==> src/rtl/sseg_reader.sv <==
// Recovers hex digits from a multiplexed, active-low seven-segment display bus.
// A digit is captured once its strobe+segment pattern has been stable for STABLE_CYCLES samples.
module sseg_reader #(
    parameter int unsigned STABLE_CYCLES = 4
) (
    input  logic        clk,
    input  logic        rst,
    input  logic [6:0]  segs,
    input  logic [3:0]  an,
    input  logic        err_clr,
    output logic [15:0] value,
    output logic [3:0]  dvalid,
    output logic        upd,
    output logic        err_flag
);

    localparam int unsigned SAMPLE_W = 11;
    localparam int unsigned CNT_W    = 8;

    typedef enum logic [1:0] {IDLE, SETTLE, HOLD} state_e;

    state_e              state_q, state_d;
    logic [SAMPLE_W-1:0] cand_q, cand_d;
    logic [CNT_W-1:0]    count_q, count_d;
    logic [15:0]         value_q, value_d;
    logic [3:0]          dvalid_q, dvalid_d;
    logic                upd_q, upd_d;
    logic                err_q, err_d;

    logic [SAMPLE_W-1:0] sample_c;
    logic [3:0]          sel_c;
    logic                legal_c;
    logic                capture_c;
    logic [3:0]          nib_c;
    logic                hex_c;
    logic                blank_c;

    assign sample_c = {an, segs};
    assign sel_c    = ~an;
    assign legal_c  = (sel_c != 4'h0) && ((sel_c & (sel_c - 4'd1)) == 4'h0);

    // Active-low glyph decode of the live segment bus
    always_comb begin
        nib_c   = 4'h0;
        hex_c   = 1'b1;
        blank_c = 1'b0;
        case (segs)
            7'h40: nib_c = 4'h0;
            7'h79: nib_c = 4'h1;
            7'h24: nib_c = 4'h2;
            7'h30: nib_c = 4'h3;
            7'h19: nib_c = 4'h4;
            7'h12: nib_c = 4'h5;
            7'h02: nib_c = 4'h6;
            7'h78: nib_c = 4'h7;
            7'h00: nib_c = 4'h8;
            7'h10: nib_c = 4'h9;
            7'h08: nib_c = 4'hA;
            7'h03: nib_c = 4'hB;
            7'h46: nib_c = 4'hC;
            7'h21: nib_c = 4'hD;
            7'h06: nib_c = 4'hE;
            7'h0E: nib_c = 4'hF;
            7'h7F: begin
                hex_c   = 1'b0;
                blank_c = 1'b1;
            end
            default: hex_c = 1'b0;
        endcase
    end

    // Next-state: stability tracking, capture and output update
    always_comb begin
        state_d   = state_q;
        cand_d    = cand_q;
        count_d   = count_q;
        value_d   = value_q;
        dvalid_d  = dvalid_q;
        upd_d     = 1'b0;
        err_d     = err_clr ? 1'b0 : err_q;
        capture_c = 1'b0;

        case (state_q)
            SETTLE: begin
                if (sample_c == cand_q) begin
                    count_d = (count_q == {CNT_W{1'b1}}) ? count_q : count_q + CNT_W'(1);
                    if ((9'(count_q) + 9'd1) >= 9'(STABLE_CYCLES)) begin
                        capture_c = 1'b1;
                        state_d   = HOLD;
                    end
                end else if (legal_c) begin
                    cand_d  = sample_c;
                    count_d = CNT_W'(1);
                end else begin
                    count_d = '0;
                    state_d = IDLE;
                end
            end
            IDLE, HOLD: begin
                // HOLD ignores an unchanged sample; any change is handled exactly like IDLE
                if (state_q == IDLE || sample_c != cand_q) begin
                    if (legal_c) begin
                        cand_d  = sample_c;
                        count_d = CNT_W'(1);
                        if (STABLE_CYCLES <= 1) begin
                            capture_c = 1'b1;
                            state_d   = HOLD;
                        end else begin
                            state_d = SETTLE;
                        end
                    end else begin
                        count_d = '0;
                        state_d = IDLE;
                    end
                end
            end
            default: state_d = IDLE;
        endcase

        if (capture_c) begin
            upd_d = 1'b1;
            for (int i = 0; i < 4; i++) begin
                if (!an[i]) begin
                    dvalid_d[i] = hex_c;
                    if (hex_c) value_d[4*i +: 4] = nib_c;
                end
            end
            if (!hex_c && !blank_c) err_d = 1'b1;
        end
    end

    always_ff @(posedge clk or posedge rst) begin
        if (rst) begin
            state_q  <= IDLE;
            cand_q   <= '0;
            count_q  <= '0;
            value_q  <= 16'h0000;
            dvalid_q <= 4'h0;
            upd_q    <= 1'b0;
            err_q    <= 1'b0;
        end else begin
            state_q  <= state_d;
            cand_q   <= cand_d;
            count_q  <= count_d;
            value_q  <= value_d;
            dvalid_q <= dvalid_d;
            upd_q    <= upd_d;
            err_q    <= err_d;
        end
    end

    assign value    = value_q;
    assign dvalid   = dvalid_q;
    assign upd      = upd_q;
    assign err_flag = err_q;

endmodule

==> config.mk <==
export PLATFORM = ihp-sg13g2
export DESIGN_NAME = sseg_reader
export DESIGN_NICKNAME = d
export VERILOG_FILES = /design/src/rtl/sseg_reader.sv
export SDC_FILE = /design/constraint.sdc
export NUM_CORES = 1
export LEC_CHECK = 0
export BUFFER_PORTS_ARGS = -buffer_cell sg13g2_buf_2
export CAP_MARGIN = 40
export CORE_MARGIN = 17
export CORE_UTILIZATION = 50
export DETAILED_ROUTE_END_ITERATION = 8
export GPL_TIMING_DRIVEN = 1
export PLACE_DENSITY = 0.75
export RECOVER_POWER = 25
export SYNTH_ARGS = -nofsm -noshare
export SYNTH_HDL_FRONTEND = slang
export SYNTH_SLANG_ARGS = --single-unit
==> constraint.sdc <==
create_clock -name clk -period 1.2 [get_ports clk]
set_input_delay 0.06 -clock clk [delete_from_list [all_inputs] [get_ports clk]]
set_output_delay 0.06 -clock clk [all_outputs]
set_load 0.005 [all_outputs]
---- Word level (Yosys, flattened, before mapping) ----
Index checks and enable logic that the tools add are counted.
operators by class
  multiplexer cells ....................... 25
  magnitude comparators ................... 1
  bitwise logic cells ..................... 6
  $add $sub $neg .......................... 3
  eq/ne operators ......................... 26
  reductions and logical operators ........ 23
operators with widths
  kind                   count
  $pmux W4 S15           1
  $eq A7 B7 Y1 const B   5
  $mux W11               3
  $mux W8                3
  $pmux W11 S2           1
  $eq A7 B5 Y1 const B   3
  $eq A7 B6 Y1 const B   3
  $reduce_and A3 Y1      7
  $pmux W8 S2            1
  $reduce_or A16 Y1      1
  $eq A7 B2 Y1 const B   2
  $eq A7 B4 Y1 const B   2
  $eq A11 B11 Y1         1
  $mux W1                11
  $ne A11 B11 Y1         1
  $add A8 B1 Y9 const B  1
  $ge A9 B3 Y1 const B   1
  $ne A3 B3 Y1 const B   3
  $add A8 B1 Y8 const B  1
  $eq A8 B8 Y1 const B   1
  $mux W2                4
  $reduce_and A2 Y1      4
  $eq A7 B3 Y1 const B   1
  $logic_not A7 Y1       1
  other kinds (16)       22
word-level totals
  output and inout bits ................... 22
  register bits after elaboration ......... 43

---- Depth between registers and ports, before layout ----
Gate-level depths: netlist of the first run.
  word-level depth ........................ 8
  gate-level depth with buffers ........... 9

---- Least setup slack after synthesis of the first run ----
No wires, ideal clock.
  path type ............................... register to register
  start ................................... register cand_q[3]
  end ..................................... register value_q[10], in the netlist value[10]
  period minus slack after synthesis ...... 1.208 ns
  arrival time ............................ 1.084 ns
  setup slack ............................. -0.008 ns
  cell stages (with the launch flop) ...... 9
  buffers on the path ..................... 2
  setup time .............................. 0.123 ns
  cell sequence ........................... dfrbpq_1 xnor2_1 nand4_1 or4_1 buf_8 buf_16 or3_1 o21ai_1 o21ai_1
on the way
  longest elaborated chain between the ends .. 4
RTL lines
  item                                RTL line  text
  start: declaration                  23        logic [SAMPLE_W-1:0] cand_q, cand_d;
  start signal: assignment            143       cand_q <= cand_d;
  $eq A11 B11 Y1                      85        if (sample_c == cand_q) begin
  $mux W1                             85
  $mux W1                             83        case (state_q)
  $reduce_and A3 Y1 (no source line)  n/a
  end signal: assignment              145       value_q <= value_d;
  end: declaration                    25        logic [15:0] value_q, value_d;
Every way passes these cells.
A chain may end at the register's enable or synchronous reset.

---- Worst setup path after layout of the first run ----
  start ................................... register cand_q[8]
  end ..................................... register value_q[11], in the netlist value[11]
Same word-level chain as after synthesis.

==> out/metrics.csv, run 1 <==
metric,value,unit
status,"complete, but fails checks",
failing checks,setup timing,
crit path max fanout,5,
power share of the clock group,20.4,%
total global routing track utilization,6.949,%
switching pwr,0.4875,mW
Pint,2.434,mW
Routed Metal2 length,4279,µm
TritonCTS clock tree,done,
Placement Setup Slack,-0.1547,ns
Worst Skew,0.006210,ns
largest net degree at the start of global routing,9,
number of top-level pins,36,
"Clk Latency, worst-skew pair",0.23,ns
Slew HR,90.87,%
H-tree depth,3,
LEAKAGE,220.4,nW
min cycle time layout,1.391,ns
initial antenna violation count,0,
setup TNS,-5.554,ns
area delta synth->final,21.45,%
worst r2r src,cand_q[8],
Syn Inst Count,261,
WP data required,1.31,ns
Crit. End Element,flip-flop,
die area,16400,µm²
root buf cell,buf_4,
multi-input combinational cell area,2010,µm²
max-slew violation count,0,
DP Wirelength,6183,µm
max_cap viols,0,
vias in the first global route,2212,
Starting Density,52.09,%
max-fanout violation count,0,
fin area,5372,µm²
first-pass iteration count of the detailed router,4,
DRT iter0 DRCs,83,
distinct cell type count after synthesis,33,
hold buffer count at cts,0,
Register Area,2116,µm²
Clock Path Buffers,2,
row cnt,24,
sequential share of power,68.6,%
VDD IR max,8.675,mV
fin worst setup slack,-0.1908,ns
Residual DRC,0,
Die Width,128.1,µm
R2R cell count,7,
switch share,16.69,%
Mean Syn Cell Area,16.95,µm²
Sink Count,43,
R2R Path End,value[11],
warnings from Yosys,1,
routability cong.,0.4681,
RSZ-0062 raised after global routing,yes,
fin crit share,115.9,%
Fin. Hold Viols,0,
critical path launch point,cand_q[8],
CP Launch Type,flip-flop,
grt ovf,0,
Worst R2R Setup Slack,-0.19,ns
Pwr Density,543.8,nW/µm²
"FF+latch count, synth",43,
Final ANT Viol Nets,0,
final setup vio count,41,
TritonCTS buffer count,9,
Metal3 WL post-DR,3492,µm
Combinational Power Share,11.0,%
clock-pin slew on the worst setup and hold paths,0.04,ns
Setup Crit Path Kind,reg -> reg,
Worst setup endpoint,value[11],
ratio of cells with drive above 1 in the final layout,21.18,%
post-synthesis cell area,4424,µm²
WL per Instance,21.06,µm
DR vias,2143,
Placed Area,5113,µm²
fillers,457,
Slew @ Worst Pin,0.2289,ns
Antenna Cells,0,
via density per instance,5.745,
Metal4 routed WL,83,µm
Syn Nets,275,
total core area,8491,µm²
arrival time at the worst endpoint,1.50,ns
DRT Wirelength,7855,µm
Hold Crit Class,in -> reg,
f_max,0.7190,GHz
die height,128.1,µm
Nets,384,
I/O Buffers,35,
# Taps,0,
first-pass GRT wire length,12920,µm
register area share after synthesis,47.63,%
[power by group through the flow]
stage                     Sequential (mW)  Combinational (mW)  Clock (mW)
after floorplan                      2.02               0.188           0
after global placement               2.02               0.299           0
after detailed placement             2.02               0.303           0
after CTS                            2.00               0.317       0.610
after global routing                 2.01               0.356       0.672
final                                2.01               0.321       0.595
[cells by family after synthesis]
group | share of synthesized area [%]
buf+inv | 7.671
mux | 5.333
flops | 47.63
xor+xnor | 4.594
compound gates | 13.40
simple gates | 21.37
[synthesized netlist by cell type]
master | count | area (µm²)
nand2_1 | 8 | 58.06
nor3_2 | 4 | 65.32
xor2_1 | 2 | 29.03
nor4_1 | 2 | 21.77
nand4_1 | 7 | 76.20
nor3_1 | 15 | 136.1
mux2_1 | 13 | 235.9
xnor2_1 | 12 | 174.2
and2_1 | 10 | 90.72
nor2_1 | 17 | 123.4
nand2b_1 | 4 | 36.29
dfrbpq_1 | 43 | 2107
o21ai_1 | 23 | 208.7
a22oi_1 | 14 | 151.9
a21oi_1 | 7 | 63.50
buf_1 | 4 | 29.03
buf_4 | 1 | 14.52
or3_1 | 5 | 63.50
nor2b_1 | 6 | 54.43
nand3b_1 | 2 | 25.40
inv_1 | 22 | 119.8
or4_1 | 1 | 14.52
nand2_2 | 4 | 43.55
and4_1 | 1 | 14.52
or2_1 | 1 | 9.072
nand2b_2 | 1 | 14.52
nand3_1 | 8 | 72.58
buf_2 | 4 | 36.29
a221oi_1 | 2 | 29.03
buf_16 | 1 | 45.36
and3_1 | 2 | 25.40
buf_8 | 4 | 94.35
a21o_1 | 11 | 139.7
[sequential cells by signal (all words and copies together), names as in the netlist]
register	count
value	16
cand_q	11
count_q	8
dvalid	4
state_q	2
err_flag	1
upd	1
[final cells by class]
| type | instances | share of cell area (%) |
|---|---|---|
| sequential | 43 | 39.38 |
| multi-input combinational | 182 | 37.42 |
| clock inverter | 5 | 0.5066 |
| inverter | 22 | 2.229 |
| clock buffer | 9 | 2.432 |
| timing repair buffer | 112 | 18.03 |
[worst max-delay path, cell delays in order (launching register included)]
cell and delay, ns:
dfrbpq_2 0.19, xnor2_1 0.09, nand4_1 0.18, or4_1 0.32, buf_2 0.13, nor3_2 0.15, nand2_2 0.10, a21o_1 0.11
[per-layer routing]
| metal | track usage (%) | part of all wire [%] | up-vias |
|---|---|---|---|
| Metal2 | 18.06 | 54 | 959 |
| Metal4 | 0 | 1.1 | 0 |
| Metal3 | 10.61 | 44 | 22 |
| Metal1 | - | - | 1162 |
| Metal5 | 0 | 0 | - |
[layout by cell type (no fill, tap or decap), drive strengths merged]
master,instances
a21o,11
inv,27
a22oi,14
nand2b,5
or2,1
nand3b,2
nor2b,6
and2,10
a21oi,7
xor2,2
a221oi,2
nand2,12
nor4,2
and3,2
dfrbpq,43
o21ai,23
nand4,7
buf,121
nor3,19
or4,1
or3,5
xnor2,12
nand3,8
and4,1
mux2,13
nor2,17
[repair_timing]
action | CTS | global route
endpoints found under the hold margin | 0 | 0
setup endpoints to repair | 41 | 42
pin swaps | 25 | 14
setup buffers | 5 | 1
gates resized for setup | 5 | 9
[worst min path at each step]
stage,start,endpoint,slack (ns),depth (start not counted)
global route,err_clr,err_flag,0.005,3
finish,err_clr,err_flag,0.02,3
global placement,err_clr,err_flag,0.25,3
floorplan,err_clr,err_flag,0.18,2
CTS,err_clr,err_flag,0.02,3
detailed placement,err_clr,err_flag,0.26,3
[per-stage QoR]
step / instances / util (%) / total power, mW / hold WS, ns
2_1_floorplan: 261 / - / 2.206 / 0.1844
3_3_place_gp: 353 / 60.21 / 2.318 / 0.2521
3_5_place_dp: 353 / 60.21 / 2.326 / 0.2580
4_1_cts: 372 / 62.88 / 2.925 / 0.01715
5_1_grt: 373 / 63.27 / 3.037 / 0.004600
6_report: 373 / 63.27 / 2.922 / 0.02172
Note: power is estimated with default switching activity, not from simulation.
==> run 2, diff against run 1 <==
--- a/config.mk
+++ b/config.mk
@@ -5,14 +5,17 @@
 export SDC_FILE = /design/constraint.sdc
 export NUM_CORES = 1
 export LEC_CHECK = 0
+export ABC_AREA = 1
 export BUFFER_PORTS_ARGS = -buffer_cell sg13g2_buf_2
 export CAP_MARGIN = 40
+export CORE_ASPECT_RATIO = 1.4
 export CORE_MARGIN = 17
 export CORE_UTILIZATION = 50
 export DETAILED_ROUTE_END_ITERATION = 8
 export GPL_TIMING_DRIVEN = 1
 export PLACE_DENSITY = 0.75
 export RECOVER_POWER = 25
+export SLEW_MARGIN = 20
 export SYNTH_ARGS = -nofsm -noshare
 export SYNTH_HDL_FRONTEND = slang
 export SYNTH_SLANG_ARGS = --single-unit
==> run 2 against run 1 <==
Against the previous run: count of clock-buffer cells in the layout is the same; fmax increased by 4.4%; utilization up 3.7 points; register-to-register slack better by 0.06 ns; synthesized cell count increased by 26%; sequential power about the same; die area is 1.4% higher; critical path type unchanged; setup slack improved by 0.058 ns; synthesized area rose by 1.1%; the flow still finishes with violations (setup timing); critical path depth grew 4; combinational power up 7.2%.
==> out/metrics.csv, run 2 <==
metric,value,unit,change
status,"complete, but fails checks",,
failing checks,setup timing,,
Hold Crit Class,in -> reg,,
Metal4 routed WL,238,µm,+190%
initial antenna violation count,0,,unchanged
fin worst setup slack,-0.1327,ns,+0.05817 ns
Syn Nets,342,,+24%
f_max,0.7504,GHz,+4.4%
fillers,456,,-0.22%
"count leader, synth",nand2_1,,
"FF+latch count, synth",43,,unchanged
die area,16620,µm²,+1.4%
LEAKAGE,210.7,nW,-4.4%
sequential share of power,67.6,%,-1.0 points
area delta synth->final,30.02,%,
Commonest cells post-synth,"110 x nand2_1, 45 x nand3_1, 43 x dfrbpq_1",,
total global routing track utilization,7.595,%,+0.65 points
top_reg_cell synth,dfrbpq_1,,
Worst Skew,0.01037,ns,+0.004164 ns
Crit. End Element,flip-flop,,
Fin. Hold Viols,0,,unchanged
Tot Pwr,3.006,mW,+2.9%
VDD IR max,9.278,mV,+7.0%
Mean Syn Cell Area,13.64,µm²,-20%
Placed Area,5322,µm²,+4.1%
DRT iter0 DRCs,187,,+130%
largest net degree at the start of global routing,9,,unchanged
Routed Metal2 length,5349,µm,+25%
post-synth top area cell,dfrbpq_1,,
power share of the clock group,21.0,%,+0.6 points
most frequent cells in the layout,"62 x nand2_1, 60 x buf_1, 52 x nand2_2, 47 x buf_2, 45 x nand3_1",,
Metal3 WL post-DR,3369,µm,-3.5%
first-pass GRT wire length,14280,µm,+11%
Largest register FFs,16,,unchanged
Synth top area share,47.10,%,-0.53 points
CP Cell Sequence,xnor2_1 -> nand2_2 -> nor2_2 -> nand3_1 -> buf_1 -> a21oi_2 -> inv_4 -> buf_8 -> nand2_2 -> nand2_1 -> nand2_1,,
ratio of cells with drive above 1 in the final layout,29.42,%,+8.2 points
Residual DRC,0,,unchanged
Nets,463,,+21%
min cycle time layout,1.333,ns,-0.05817 ns
Slew HR,90.27,%,-0.60 points
clock-pin slew on the worst setup and hold paths,0.05,ns,about the same
H-tree depth,3,,unchanged
"commonest non-fill, non-tap cell in the layout",nand2_1,,
DR vias,2435,,+14%
Antenna Cells,0,,unchanged
fin crit share,111.1,%,-4.8 points
row cnt,29,,+21%
RSZ-0062 raised after global routing,yes,,
vias in the first global route,2393,,+8.2%
Combinational Power Share,11.5,%,+0.5 points
Die Width,113.9,µm,-11%
number of top-level pins,36,,unchanged
top post-synthesis cells by area,"dfrbpq_1 47%, nand2_1 18%, nand3_1 9.1%",,
switching pwr,0.5666,mW,+16%
Slew @ Worst Pin,0.2439,ns,+0.01505 ns
DRT Wirelength,8963,µm,+14%
arrival time at the worst endpoint,1.45,ns,-0.05 ns
Setup Crit Path Kind,reg -> reg,,
grt ovf,0,,unchanged
switch share,18.85,%,+2.2 points
I/O Buffers,35,,unchanged
WL per Instance,19.83,µm,-5.8%
Worst path max stage delay,0.19,ns,-0.13 ns
final setup vio count,41,,unchanged
total core area,8682,µm²,+2.2%
post-synthesis cell area,4472,µm²,+1.1%
final core utilization,66.98,%,+3.7 points
first-pass iteration count of the detailed router,4,,unchanged
"delay-heaviest family, CP",simple AND/OR/NAND/NOR gates,,
crit path max fanout,7,,+2
DP Wirelength,6699,µm,+8.3%
CP Launch Type,flip-flop,,
max-slew violation count,0,,unchanged
routability cong.,0.4629,,-1.1%
TritonCTS clock tree,done,,
Clock Path Buffers,2,,unchanged
Sink Count,43,,unchanged
warnings from Yosys,1,,unchanged
WP data required,1.32,ns,about the same
slowest CP cell,dfrbpq_2,,
register area share after synthesis,47.10,%,-0.53 points
Pint,2.439,mW,+0.22%
via density per instance,5.387,,-6.2%
die height,145.9,µm,+14%
Buf/Inv on CP,3,,+2
max-fanout violation count,0,,unchanged
Pwr Density,516.9,nW/µm²,-4.9%
# Taps,0,,unchanged
root buf cell,buf_4,,
Final ANT Viol Nets,0,,unchanged
Syn Inst Count,328,,+26%
distinct cell type count after synthesis,24,,-27%
"Clk Latency, worst-skew pair",0.24,ns,about the same
Starting Density,51.52,%,-0.58 points
TritonCTS buffer count,9,,unchanged
max_cap viols,0,,unchanged
fin area,5815,µm²,+8.2%
[run 2: cell types whose count changed after synthesis, sizes merged, moves of 13 or more]
cell,change
nand3,+37
nor3,-13
a22oi,-14
mux2,-13
nor2,+22
nand2,+102
[run 2: worst min-delay path, cell delays in order]
cell	delay (ns)
buf_2	0.08
nand3_1	0.06
nand2_2	0.04
[run 2: layout make-up]
type	instances	area (µm²)	area share [%]
Multi-Input combinational cell	249	2317	39.84
Sequential cell	43	2112	36.32
Timing Repair Buffer	115	1054	18.13
Inverter	31	174.2	2.995
Clock buffer	9	130.6	2.246
Clock inverter	5	27.22	0.4680
[run 2: kinds of logic after synthesis]
family / after synthesis / synth area share (%)
AOI/OAI and AO/OA: 16 / 3.245
DFF: 43 / 47.10
and+or+nand+nor: 218 / 39.35
buffers and inverters: 36 / 5.436
xor gates and xnor gates: 15 / 4.868
[run 2: stage by stage]
step | setup WS [ns] | std cells | hold WS, ns | TNS (ns)
after detailed placement | -0.08455 | 428 | 0.2740 | -1.702
after global routing | -0.2167 | 452 | 0.01926 | -7.646
after global placement | -0.05089 | 428 | 0.2545 | -0.7314
final | -0.1327 | 452 | 0.03202 | -4.176
after CTS | -0.06144 | 450 | 0.02140 | -1.531
after floorplan | 0.05169 | 328 | 0.1691 | 0
[run 2: what timing repair did]
action / 4_1_cts / 5_1_grt
setup buffers: 8 / 5
setup endpoints to repair: 40 / 42
cloned: 0 / 0
gates resized for setup: 33 / 31
hold buffers: 0 / 0
pin swaps: 19 / 15
[run 2: per-layer routing]
layer   vias to the layer above  global-route usage (%)  part of all wire (%)
Metal2                     1064                   20.75                    60
Metal4                        2                  0.1098                   2.7
Metal5                        -                       0                 0.045
Metal1                     1322                       -                     -
Metal3                       47                   10.50                    38
[run 2: worst paths after layout]
| path | startpoint | to | cells past startpoint | slack [ns] |
|---|---|---|---|---|
| setup / recovery | cand_q[10] | count_q[4] | 11 | -0.13 |
| hold / removal | segs[4] | cand_q[4] | 3 | 0.03 |
| setup reg to reg | cand_q[10] | count_q[4] | 11 | -0.13 |
| hold reg to reg | value[12] | value[12] | 2 | 0.29 |
| max in group asynchronous | rst | cand_q[5] | 4 | 0.59 |
| min in group asynchronous | rst | value[1] | 2 | 0.14 |
[run 2: power by group through the flow]
stage | clock [mW] | sequential, mW | combinational (mW)
detailed placement | 0 | 2.05 | 0.295
global route | 0.694 | 2.03 | 0.377
CTS | 0.641 | 2.03 | 0.318
finish | 0.630 | 2.03 | 0.344
floorplan | 0 | 2.05 | 0.174
global placement | 0 | 2.05 | 0.289
==> run 3, diff against run 2 <==
--- a/config.mk
+++ b/config.mk
@@ -10,10 +10,9 @@
 export CAP_MARGIN = 40
 export CORE_ASPECT_RATIO = 1.4
 export CORE_MARGIN = 17
-export CORE_UTILIZATION = 50
+export CORE_UTILIZATION = 28
 export DETAILED_ROUTE_END_ITERATION = 8
 export GPL_TIMING_DRIVEN = 1
-export PLACE_DENSITY = 0.75
 export RECOVER_POWER = 25
 export SLEW_MARGIN = 20
 export SYNTH_ARGS = -nofsm -noshare
==> run 3 against run 2 <==
Against the previous run: the run still ends with setup timing unresolved; critical path type unchanged; highest routed layer unchanged; first-iteration DRC count fell by 37%; clock power grew 49%; wire length is 0.28% lower.
==> out/metrics.csv, run 3 (synthesis results as in run 2) <==
metric,value,unit,change
"commonest non-fill, non-tap cell in the layout",nand2_1,,
slowest CP cell,dfrbpq_1,,
fin worst setup slack,-0.08156,ns,+0.05110 ns
CP Launch Type,flip-flop,,
WP data required,1.25,ns,-0.07 ns
number of top-level pins,36,,unchanged
total global routing track utilization,4.781,%,-2.8 points
Metal4 routed WL,398,µm,+67%
fin crit share,106.8,%,-4.3 points
final setup vio count,41,,unchanged
LEAKAGE,643.8,nW,+210%
max-fanout violation count,0,,unchanged
routability cong.,0.4611,,-0.39%
largest net degree at the start of global routing,9,,unchanged
H-tree depth,3,,unchanged
most frequent cells in the layout,"74 x nand2_1, 48 x buf_1, 45 x nand3_1, 44 x buf_2, 40 x nand2_2",,
die height,183.5,µm,+26%
Final ANT Viol Nets,0,,unchanged
min cycle time layout,1.282,ns,-0.05110 ns
multi-input combinational cell area,2266,µm²,-2.2%
vias in the first global route,2336,,-2.4%
VDD IR max,7.599,mV,-18%
DRT Wirelength,8938,µm,-0.28%
Tot Pwr,3.276,mW,+9.0%
dpl cells,414,,-3.3%
Antenna Cells,0,,unchanged
Sink Count,43,,unchanged
CP Cell Sequence,xnor2_1 -> nand2_2 -> nor2_2 -> nand3_1 -> buf_1 -> a21oi_2 -> inv_2 -> buf_2 -> nand2_2 -> nand2_1 -> nand2_1,,
ratio of cells with drive above 1 in the final layout,27.00,%,-2.4 points
WL per Instance,20.45,µm,+3.1%
Starting Density,28.60,%,-23 points
f_max,0.7803,GHz,+4.0%
"delay-heaviest family, CP",simple AND/OR/NAND/NOR gates,,
Residual DRC,0,,unchanged
Register Area,2114,µm²,about the same
final core utilization,36.33,%,-31 points
Setup Crit Path Kind,reg -> reg,,
via density per instance,5.492,,+1.9%
fin cells,437,,-3.3%
Metal2 global-route usage,12.57,%,-8.2 points
first-pass GRT wire length,13980,µm,-2.2%
max_cap viols,0,,unchanged
TritonCTS clock tree,done,,
Nets,448,,-3.2%
Crit. End Element,flip-flop,,
total core area,15640,µm²,+80%
final hold slack,0.08235,ns,+0.05033 ns
Worst path max stage delay,0.18,ns,about the same
RSZ-0062 raised after global routing,yes,,
die area,25850,µm²,+55%
first-pass iteration count of the detailed router,4,,unchanged
Slew @ Worst Pin,0.3191,ns,+0.07522 ns
Placed Area,5200,µm²,-2.3%
GRT Max-Usage Layer,Metal2,,
fillers,1051,,+130%
I/O Buffers,35,,unchanged
Die Width,140.8,µm,+24%
Worst Skew,0.004192,ns,-0.006182 ns
# Taps,0,,unchanged
Clock Path Buffers,2,,unchanged
crit path max fanout,7,,unchanged
fin area,5681,µm²,-2.3%
TritonCTS buffer count,9,,unchanged
Pwr Density,576.7,nW/µm²,+12%
root buf cell,buf_8,,
setup TNS,-1.874,ns,+2.302 ns
initial antenna violation count,0,,unchanged
Routed Metal2 length,5021,µm,-6.1%
grt ovf,0,,unchanged
DR vias,2400,,-1.4%
Placement Setup Slack,-0.05810,ns,+0.02645 ns
row cnt,39,,+34%
failing checks,setup timing,,
Largest register FFs,16,,unchanged
DP Wirelength,6931,µm,+3.5%
Slew HR,87.27,%,-3.0 points
status,"complete, but fails checks",,
hold buffer count at cts,0,,unchanged
"Clk Latency, worst-skew pair",0.17,ns,-0.07 ns
arrival time at the worst endpoint,1.34,ns,-0.11 ns
DRT iter0 DRCs,118,,-37%
area delta synth->final,27.02,%,
max-slew violation count,0,,unchanged
Hold Crit Class,in -> reg,,
Fin. Hold Viols,0,,unchanged
GR Metal4 Demand/Resource,0,%,-0.11 points
Metal3 WL post-DR,3482,µm,+3.4%
clock-pin slew on the worst setup and hold paths,0.03,ns,-0.02 ns
Buf/Inv on CP,3,,unchanged
Metal3 GRT Util,7.151,%,-3.4 points
==> run 3: routing by layer <==
layer,part of all wire [%],vias up
Metal1,-,1291
Metal2,56,1035
Metal5,0.40,-
Metal3,39,69
Metal4,4.5,5
==> run 3: final timing paths <==
kind / start / end / slack (ns) / depth (start not counted)
worst min-delay path: err_clr / err_flag / 0.08 / 3
worst max register to register: cand_q[5] / count_q[0] / -0.08 / 11
min in group asynchronous: rst / cand_q[10] / 0.26 / 2
worst min register to register: value[8] / value[8] / 0.28 / 2
worst max-delay path: cand_q[5] / count_q[0] / -0.08 / 11
max in group asynchronous: rst / count_q[4] / 0.60 / 4
==> run 3: worst register-to-register path, stage delays in order (launching register included) <==
cell      delay (ns)
dfrbpq_1        0.18
xnor2_1         0.12
nand2_2         0.08
nor2_2          0.08
nand3_1         0.16
buf_1           0.12
a21oi_2         0.08
inv_2           0.06
buf_2           0.08
nand2_2         0.09
nand2_1         0.07
nand2_1         0.04
==> run 3: timing repair <==
item / CTS / global route
endpoints found under the hold margin: 0 / 0
pin swaps: 8 / 18
setup endpoints to repair: 41 / 42
setup buffers: 4 / 6
gates resized for setup: 8 / 45
==> run 3: layout make-up <==
| cell class | count | share of cell area [%] |
|---|---|---|
| repair buffers | 100 | 15.68 |
| flip-flops and latches | 43 | 37.21 |
| inverters | 31 | 3.002 |
| clock inverters | 5 | 0.4791 |
| multi-input cells | 249 | 39.89 |
| clock buffers | 9 | 3.737 |
==> run 3: report_power, final <==
| group | switching, mW | total, mW | internal (mW) |
|---|---|---|---|
| Clock | 0.372 | 0.936 | 0.563 |
| Combinational | 0.170 | 0.299 | 0.129 |
| Sequential | 0.0310 | 2.04 | 2.01 |
